### src/rtl/sum_to_bcd.sv
// Serial binary-to-BCD converter (shift-and-add-3) for small adder sums.
// Accepts one value at a time and presents the two BCD digits until consumed.
module sum_to_bcd #(
  parameter int IN_W = 5
) (
  input  logic            CLK,
  input  logic            RST_N,
  input  logic [IN_W-1:0] SUM,
  input  logic            IN_VALID,
  output logic            IN_READY,
  output logic            OUT_VALID,
  input  logic            OUT_READY,
  output logic [3:0]      TENS,
  output logic [3:0]      ONES,
  output logic            BUSY
);

  localparam int CNT_W = 3;

  typedef enum logic [1:0] {
    IDLE,
    SHIFT,
    DONE
  } state_t;

  state_t state;
  state_t state_next;

  logic [IN_W-1:0]  bin_q;
  logic [3:0]       tens_q;
  logic [3:0]       ones_q;
  logic [CNT_W-1:0] count_q;
  logic             rst_done_q;

  logic             accept;
  logic             last_shift;
  logic [2:0]       tens_adj;
  logic [3:0]       ones_adj;
  logic [3:0]       tens_shift;
  logic [3:0]       ones_shift;
  logic [IN_W-1:0]  bin_shift;

  function automatic logic [3:0] add3(input logic [3:0] d);
    return (d >= 4'd5) ? d + 4'd3 : d;
  endfunction

  // With at most 63 the tens digit never exceeds 6, so its top bit never shifts out.
  always_comb begin
    tens_adj = 3'(add3(tens_q));
    ones_adj = add3(ones_q);
    {tens_shift, ones_shift, bin_shift} = {tens_adj, ones_adj, bin_q, 1'b0};
  end

  assign IN_READY   = (state == IDLE) && rst_done_q && RST_N;
  assign BUSY       = (state == SHIFT);
  assign OUT_VALID  = (state == DONE);
  assign accept     = IN_VALID && IN_READY;
  assign last_shift = (state == SHIFT) && (count_q == CNT_W'(1));

  always_ff @(posedge CLK) begin
    if (!RST_N) begin
      state <= IDLE;
    end else begin
      state <= state_next;
    end
  end

  always_comb begin
    state_next = state;
    case (state)
      IDLE:    if (accept) state_next = SHIFT;
      SHIFT:   if (last_shift) state_next = DONE;
      DONE:    if (OUT_READY) state_next = IDLE;
      default: state_next = IDLE;
    endcase
  end

  // Result digits are only loaded on the final shift, so they hold through IDLE/SHIFT.
  always_ff @(posedge CLK) begin
    if (!RST_N) begin
      bin_q      <= '0;
      tens_q     <= '0;
      ones_q     <= '0;
      count_q    <= '0;
      TENS       <= '0;
      ONES       <= '0;
      rst_done_q <= 1'b0;
    end else begin
      rst_done_q <= 1'b1;
      if (accept) begin
        bin_q   <= SUM;
        tens_q  <= '0;
        ones_q  <= '0;
        count_q <= CNT_W'(IN_W);
      end else if (state == SHIFT) begin
        bin_q   <= bin_shift;
        tens_q  <= tens_shift;
        ones_q  <= ones_shift;
        count_q <= count_q - CNT_W'(1);
        if (last_shift) begin
          TENS <= tens_shift;
          ONES <= ones_shift;
        end
      end
    end
  end

  a_digits_bcd: assert property (@(posedge CLK) disable iff (!RST_N)
    OUT_VALID |-> (TENS <= 4'd9 && ONES <= 4'd9));

  a_hold_result: assert property (@(posedge CLK) disable iff (!RST_N)
    (OUT_VALID && !OUT_READY) |=> (OUT_VALID && $stable(TENS) && $stable(ONES)));

endmodule

### config.mk
export PLATFORM = asap7
export DESIGN_NAME = sum_to_bcd
export DESIGN_NICKNAME = d
export VERILOG_FILES = /design/src/rtl/sum_to_bcd.sv
export SDC_FILE = /design/constraint.sdc
export NUM_CORES = 1
export LEC_CHECK = 0
export BUFFER_PORTS_ARGS = -buffer_cell BUFx2_ASAP7_75t_R
export CAP_MARGIN = 20
export CORE_UTILIZATION = 45
export CORNER = TC
export DETAILED_ROUTE_END_ITERATION = 10
export PLACE_DENSITY = 0.71
export SYNTH_ARGS = -nofsm -noshare
export SYNTH_HDL_FRONTEND = slang
export SYNTH_SLANG_ARGS = --single-unit
### constraint.sdc
# times in ps, capacitances in fF
create_clock -name CLK -period 303 [get_ports CLK]
set_clock_uncertainty 5 [all_clocks]
set_input_delay 90.9 -clock CLK [delete_from_list [all_inputs] [get_ports CLK]]
set_output_delay 90.9 -clock CLK [all_outputs]
set_load 2 [all_outputs]
==> impl_metrics.toml, run 1 <==
[outcome]
outcome = "finished with violations"
violations = "setup timing"

[timing]
timing.slew.headroom_pct = 55.6
finalHoldViolations = 0
timing.hold.ws_ps = 51.6
timing_worst_slew_pin_value_ps = 142
timing.fmax_mhz = 3250
slew_violations = 0
unrepaired_setup_endpoints_after_global_routing = "yes"
final.setup.worst_slack_ps = -4.38
report.final.setup_viol = 1
fin_crit_sh_pct = 101
period_minus_slack_ps = 307

[route]
routed_wirelength_um = 355
drt-vias-per-instance = 6.40
first_iter_violations = 33
drc_markers = 0
antenna_left = 0
dr_wl_m4_um = 20
drt-pass1-iter-count = 3
m3WireLength_um = 166
m2_wire_length_um = 147
routed-via-count = 1484
wire_per_inst_um = 1.53

[cells_and_area]
final-instance-count-excl-fill = 232
postLayoutCoreUtil_pct = 54.8
n_antenna_cell = 0
layout.nets = 194
summed_area_of_non_filler_cells_in_the_final_layout_um2 = 23.6
layout-area-overhead-vs-synth_pct = 16.9
drive_above_1_share_pct = 41.8

[critical_path]
cp.required_ps = 207
startpoint_type = "flip-flop"
rr_worst_depth = 4
r2r_slack_ps = 28
critical_path.reg2reg.endpoint = "ONES[1]"
timing.critical_path.fanout_max = 4
critical_path_arrival_ps = 211
r2r-start = "state[0]"
critical_path_class = "flip-flop to output pin"
worst_setup_path_end_kind = "output pin"

[synth]
count_of_cell_types_in_the_netlist = 27
ys_seq_area_share_pct = 39.0
ys_dominant_reg_cell = "DFFHQNx1_ASAP7_75t_R"
synth.avg_cell_area_um2 = 0.125
ffs_latches_synth = 27
post_synth_instance_area_um2 = 20.2
syn_inst = 162
net_count_synth = 171
postSynth.asyncResetShare_pct = 0
synth-warning-count = 1

[die]
die_height_um = 8.70
die-width_um = 8.70
placement_rows = 24
core_area_um2 = 43.0
ios = 20
die_area_um2 = 75.7
floorplan.initialDensity_pct = 46.9

[global_routing]
grt_pass1_vias = 1305
global_route_wire_length_before_repair_um = 583
groute.usage.overall_pct = 5.92
grt_start_max_net_pins = 17
grt_remaining_overflow = 0

[power]
power_per_cell_area_nw_per_um2 = 9420
cell_internal_pwr_w = 0.000169
power_switching_w = 0.0000528
seq_power_share_pct = 51.4
combinational_share_of_power_pct = 14.2
power.total_w = 0.000222
p_leak_nw = 23.6
portion_of_total_power_attributed_to_the_clock_network_pct = 34.4
irDropWorstVdd_uv = 3250
switching_share_pct = 23.8

[place]
hpwlAfterDp_um = 259
gp_congestion = 0.498
dp.cells = 221
buffer_ports.inserted = 19
placed_cell_area_um2 = 22.1

[clocking]
cts.sink_count = 27
tritoncts = "done"
cts.path.max_buffers = 2
insertion_delay_ps = 52
ctsRootBufferMaster = "BUFx2_ASAP7_75t_R"
cts_max_level = 1
cts_made_buffers = 3
clkTransAtPathRegs_ps = 48

[min_path]
hold_path_startpoint = "OUT_READY"
min_path_cells = 3
timing.hold.worst_endpoint = "state[1]"
hold_class = "input pin to flip-flop"

[flow_run]
max-cap-violations = 0
[sequential cells by signal (all words and copies together) (netlist names)]
signal      flops
ones_q          4
count_q         3
bin_q           5
TENS            4
tens_q          4
rst_done_q      1
ONES            4
state           2
[layer usage]
| layer | part of all wire, % | track usage (%) |
|---|---|---|
| M7 | 0 | 0 |
| M6 | 0 | 0 |
| M5 | 5.6 | 3.17 |
| M4 | 5.6 | 1.24 |
| M3 | 47 | 11.2 |
| M2 | 41 | 13.4 |
[worst max-delay path by stage]
| stage | start | to | slack (ps) |
|---|---|---|---|
| after floorplan | RST_N | IN_READY | 58 |
| after global placement | RST_N | IN_READY | 19 |
| after detailed placement | RST_N | IN_READY | 17 |
| after CTS | state[0] | IN_READY | -8 |
| after global routing | state[0] | IN_READY | -11 |
| final | state[0] | IN_READY | -4 |
[through the flow]
| step | setup TNS, ps | setup slack [ps] |
|---|---|---|
| final | -4.38 | -4.38 |
| after detailed placement | 0 | 17.4 |
| after global routing | -16.1 | -11.2 |
| after floorplan | 0 | 57.7 |
| after global placement | 0 | 19.5 |
| after CTS | -7.87 | -7.87 |
[cell families after synthesis]
group	synth area share, %
buffers and inverters	11.2
flip-flops	39.0
AO/OA/AOI/OAI	22.8
XOR/XNOR	2.38
AND/OR/NAND/NOR	24.6
[power by group through the flow]
| stage | Clock (W) | Sequential (W) | Combinational, W |
|---|---|---|---|
| 5_1_grt | 0.0000796 | 0.000115 | 0.0000330 |
| 4_1_cts | 0.0000770 | 0.000114 | 0.0000305 |
| 3_3_place_gp | 0 | 0.000119 | 0.0000277 |
| 2_1_floorplan | 0 | 0.000118 | 0.0000249 |
| 6_report | 0.0000764 | 0.000114 | 0.0000316 |
| 3_5_place_dp | 0 | 0.000119 | 0.0000281 |
[Yosys cell counts, types with 4 or more instances]
cell	count	area (um2)
AOI21x1_ASAP7_75t_R	5	0.583
AND4x2_ASAP7_75t_R	4	0.467
NOR2x1_ASAP7_75t_R	4	0.350
AO21x1_ASAP7_75t_R	9	0.787
AND2x2_ASAP7_75t_R	6	0.525
BUFx2_ASAP7_75t_R	5	0.365
OA211x2_ASAP7_75t_R	12	1.40
OR3x1_ASAP7_75t_R	5	0.437
OA21x2_ASAP7_75t_R	10	1.02
INVx1_ASAP7_75t_R	22	0.962
NAND2x1_ASAP7_75t_R	17	1.49
AND3x1_ASAP7_75t_R	10	0.875
DFFHQNx1_ASAP7_75t_R	27	7.87
AO32x1_ASAP7_75t_R	5	0.583
[placed cells by master, fill, tap and decap left out]
| master | count |
|---|---|
| OR3x1_ASAP7_75t_R | 5 |
| NOR2x1_ASAP7_75t_R | 4 |
| AO32x1_ASAP7_75t_R | 5 |
| AND3x2_ASAP7_75t_R | 1 |
| OR5x2_ASAP7_75t_R | 1 |
| OA21x2_ASAP7_75t_R | 10 |
| BUFx6f_ASAP7_75t_R | 2 |
| OR4x1_ASAP7_75t_R | 1 |
| AOI21x1_ASAP7_75t_R | 5 |
| INVx1_ASAP7_75t_R | 22 |
| OA211x2_ASAP7_75t_R | 12 |
| BUFx2_ASAP7_75t_R | 20 |
| AND5x1_ASAP7_75t_R | 1 |
| INVx4_ASAP7_75t_R | 2 |
| OAI21x1_ASAP7_75t_R | 2 |
| OR2x2_ASAP7_75t_R | 1 |
| DFFHQNx1_ASAP7_75t_R | 26 |
| NAND2x2_ASAP7_75t_R | 2 |
| BUFx3_ASAP7_75t_R | 10 |
| XNOR2x2_ASAP7_75t_R | 3 |
| DFFHQNx2_ASAP7_75t_R | 1 |
| NAND2x1_ASAP7_75t_R | 17 |
| BUFx24_ASAP7_75t_R | 1 |
| AND2x2_ASAP7_75t_R | 6 |
| INVx2_ASAP7_75t_R | 1 |
| AO21x1_ASAP7_75t_R | 9 |
| AND4x2_ASAP7_75t_R | 4 |
| AND3x1_ASAP7_75t_R | 10 |
[cell type report]
type	instances	area, um2
fill	231	19.4
tap	48	1.40
sequential	27	7.89
inverter	25	1.20
timing repair buffer	29	2.41
multi-input combinational	99	10.1
clock buffer	4	0.656
[worst max-delay path, cell delays in order (launching register included)]
cell                  delay [ps]
DFFHQNx2_ASAP7_75t_R          78
BUFx6f_ASAP7_75t_R            23
AND4x2_ASAP7_75t_R            36
BUFx3_ASAP7_75t_R             21
[repair_timing]
item | in CTS | in global routing
setup buffers | 4 | 3
pin swaps | 0 | 0
hold buffers | 0 | 0
setup endpoints to repair | 2 | 3
gates resized for setup | 7 | 0
Note: power is estimated with default switching activity, not from simulation.
==> run 2: changes to the inputs <==
- MAX_ROUTING_LAYER: unset -> M5
- SKIP_LAST_GASP: unset -> 1
==> run 2 against run 1 <==
Compared with the run above: the flow now finishes without violations; die area unchanged; sequential share of layout area grew 0.33 points; first-iteration DRC count fell by 33%; non-clock buffer count decreased by 1; clock power up 0.5%; critical path depth is the same; sequential power is essentially flat; total power is 0.34% lower; combinational power shrank 3%; via count is 3.2% lower; clock-buffer cell count unchanged; critical path type unchanged; highest routed layer unchanged.
==> impl_metrics.toml, run 2 (synthesis gave the netlist of run 1 again) <==
[flow_run]
max-cap-violations = 0

[clocking]
cts.path.max_buffers = 2
holdBufCountCts = 0
cts.sink_count = 27
tritoncts = "done"
clkTransAtPathRegs_ps = 49
cts_max_level = 1
insertion_delay_ps = 53
ctsRootBufferMaster = "BUFx2_ASAP7_75t_R"
cts_made_buffers = 3

[cells_and_area]
most_frequent_standard_cell_in_the_layout_excluding_fill_and_tap_cells = "DFFHQNx1_ASAP7_75t_R"
postLayoutCoreUtil_pct = 54.3
drive_above_1_share_pct = 41.5
largest_register_by_flop_count = "bin_q"
filler_cell_count = 219
n_antenna_cell = 0
layout-area-overhead-vs-synth_pct = 15.7
flip_flop_count_of_the_largest_register_after_layout = 5
mostFrequentLayoutCells = "26 x DFFHQNx1_ASAP7_75t_R, 22 x INVx1_ASAP7_75t_R, 22 x BUFx2_ASAP7_75t_R"
layout.nets = 193

[critical_path]
startpoint_type = "flip-flop"
rr_worst_depth = 4
r2r-start = "state[0]"
worst_path_largest_cell_delay_ps = 80
worstSetupPathDepth = 3
critical_path_arrival_ps = 203
kind_of_cell_adding_the_most_delay_to_the_critical_path = "flip-flops"
timing.critical_path.fanout_max = 5
cpMaxStageDelayCell = "DFFHQNx1_ASAP7_75t_R"
cp.required_ps = 207
critical_path_class = "flip-flop to output pin"
critical_path.reg2reg.endpoint = "ONES[1]"
worst_setup_path_end_kind = "output pin"
r2r_slack_ps = 27
timing.critical_path.cells = "INVx1 > AND2x2 > BUFx2"
critPathBufInv = 2

[global_routing]
grt_start_max_net_pins = 17
groute.usage.overall_pct = 7.63
global_route_wire_length_before_repair_um = 580
grt_pass1_vias = 1317
grt_remaining_overflow = 0

[timing]
finalHoldViolations = 0
timing.slew.headroom_pct = 56.1
fin_crit_sh_pct = 98.8
timing.hold.ws_ps = 52.3
timing.fmax_mhz = 3340
slew_violations = 0
timing_worst_slew_pin_value_ps = 140
unrepaired_setup_endpoints_after_global_routing = "yes"
period_minus_slack_ps = 299
report.final.setup_viol = 0

[route]
dr_wl_m4_um = 19
drt-pass1-iter-count = 3
drt-vias-per-instance = 6.22
antenna_left = 0
m3WireLength_um = 166
routed_wirelength_um = 350
top_sig_layer = "M5"
m2_wire_length_um = 140
drc_markers = 0
routed-via-count = 1437
wire_per_inst_um = 1.52
first_iter_violations = 22

[die]
die_height_um = 8.70
core_area_um2 = 43.0
placement_rows = 24
floorplan.initialDensity_pct = 46.9
ios = 20
die-width_um = 8.70
die_area_um2 = 75.7

[power]
power_per_cell_area_nw_per_um2 = 9480
p_leak_nw = 23.0
irDropWorstVdd_uv = 2850

[min_path]
timing.hold.worst_endpoint = "state[1]"
hold_class = "input pin to flip-flop"
hold_path_startpoint = "OUT_READY"
min_path_cells = 3

[place]
hpwlAfterDp_um = 254
gp_congestion = 0.550
buffer_ports.inserted = 19

[outcome]
outcome = "completed"
[run 2: power by group]
group	switching [W]	internal [W]	total [W]
logic	0.0000147	0.0000158	0.0000306
clock network	0.0000338	0.0000430	0.0000768
registers	0.00000440	0.000110	0.000114
total	0.0000529	0.000169	0.000222
[run 2: worst reg2reg max path: cells and delay by family, from the launching register on]
kind            cells  stage delay, ps
simple gates        2             117
flops               1              82
buf+inv             1              30
compound gates      1              30
[run 2: worst max path at each step]
stage,from,endpoint,slack [ps]
after floorplan,RST_N,IN_READY,58
after global placement,RST_N,IN_READY,19
after detailed placement,RST_N,IN_READY,17
after CTS,state[0],BUSY,-5
after global routing,state[1],OUT_VALID,-5
final,state[1],OUT_VALID,4
[run 2: repair_timing]
item | 4_1_cts | 5_1_grt
gates resized for setup | 2 | 1
setup buffers | 3 | 3
pin swaps | 1 | 0
setup endpoints to repair | 2 | 3
gates cloned | 0 | 0
[run 2: routing by layer]
layer,vias up,global-route usage [%]
M5,0,3.17
M7,-,-
M6,0,-
M4,24,1.30
M3,67,11.2
M2,758,13.0
M1,588,-
[run 2: final cells by class]
cell class              count  area [um2]  share of cell area, %
multi-input cells          99        10.1                   43.0
inverters                  25        1.20                   5.12
flip-flops and latches     27        7.89                   33.7
clock buffers               4       0.656                   2.81
repair buffers             28        2.17                   9.30
well taps                  48        1.40                   5.99
[run 2: stage by stage]
step / total power [W] / cells / worst slack, ps / area, um2 / TNS [ps]
2_1_floorplan: 0.000142 / 162 / 57.7 / 20.2 / 0
5_1_grt: 0.000227 / 231 / -5.48 / 23.4 / -8.37
6_report: 0.000222 / 231 / 3.67 / 23.4 / 0
4_1_cts: 0.000221 / 228 / -4.85 / 23.1 / -4.85
3_5_place_dp: 0.000147 / 221 / 16.6 / 22.1 / 0
3_3_place_gp: 0.000147 / 221 / 19.4 / 22.1 / 0
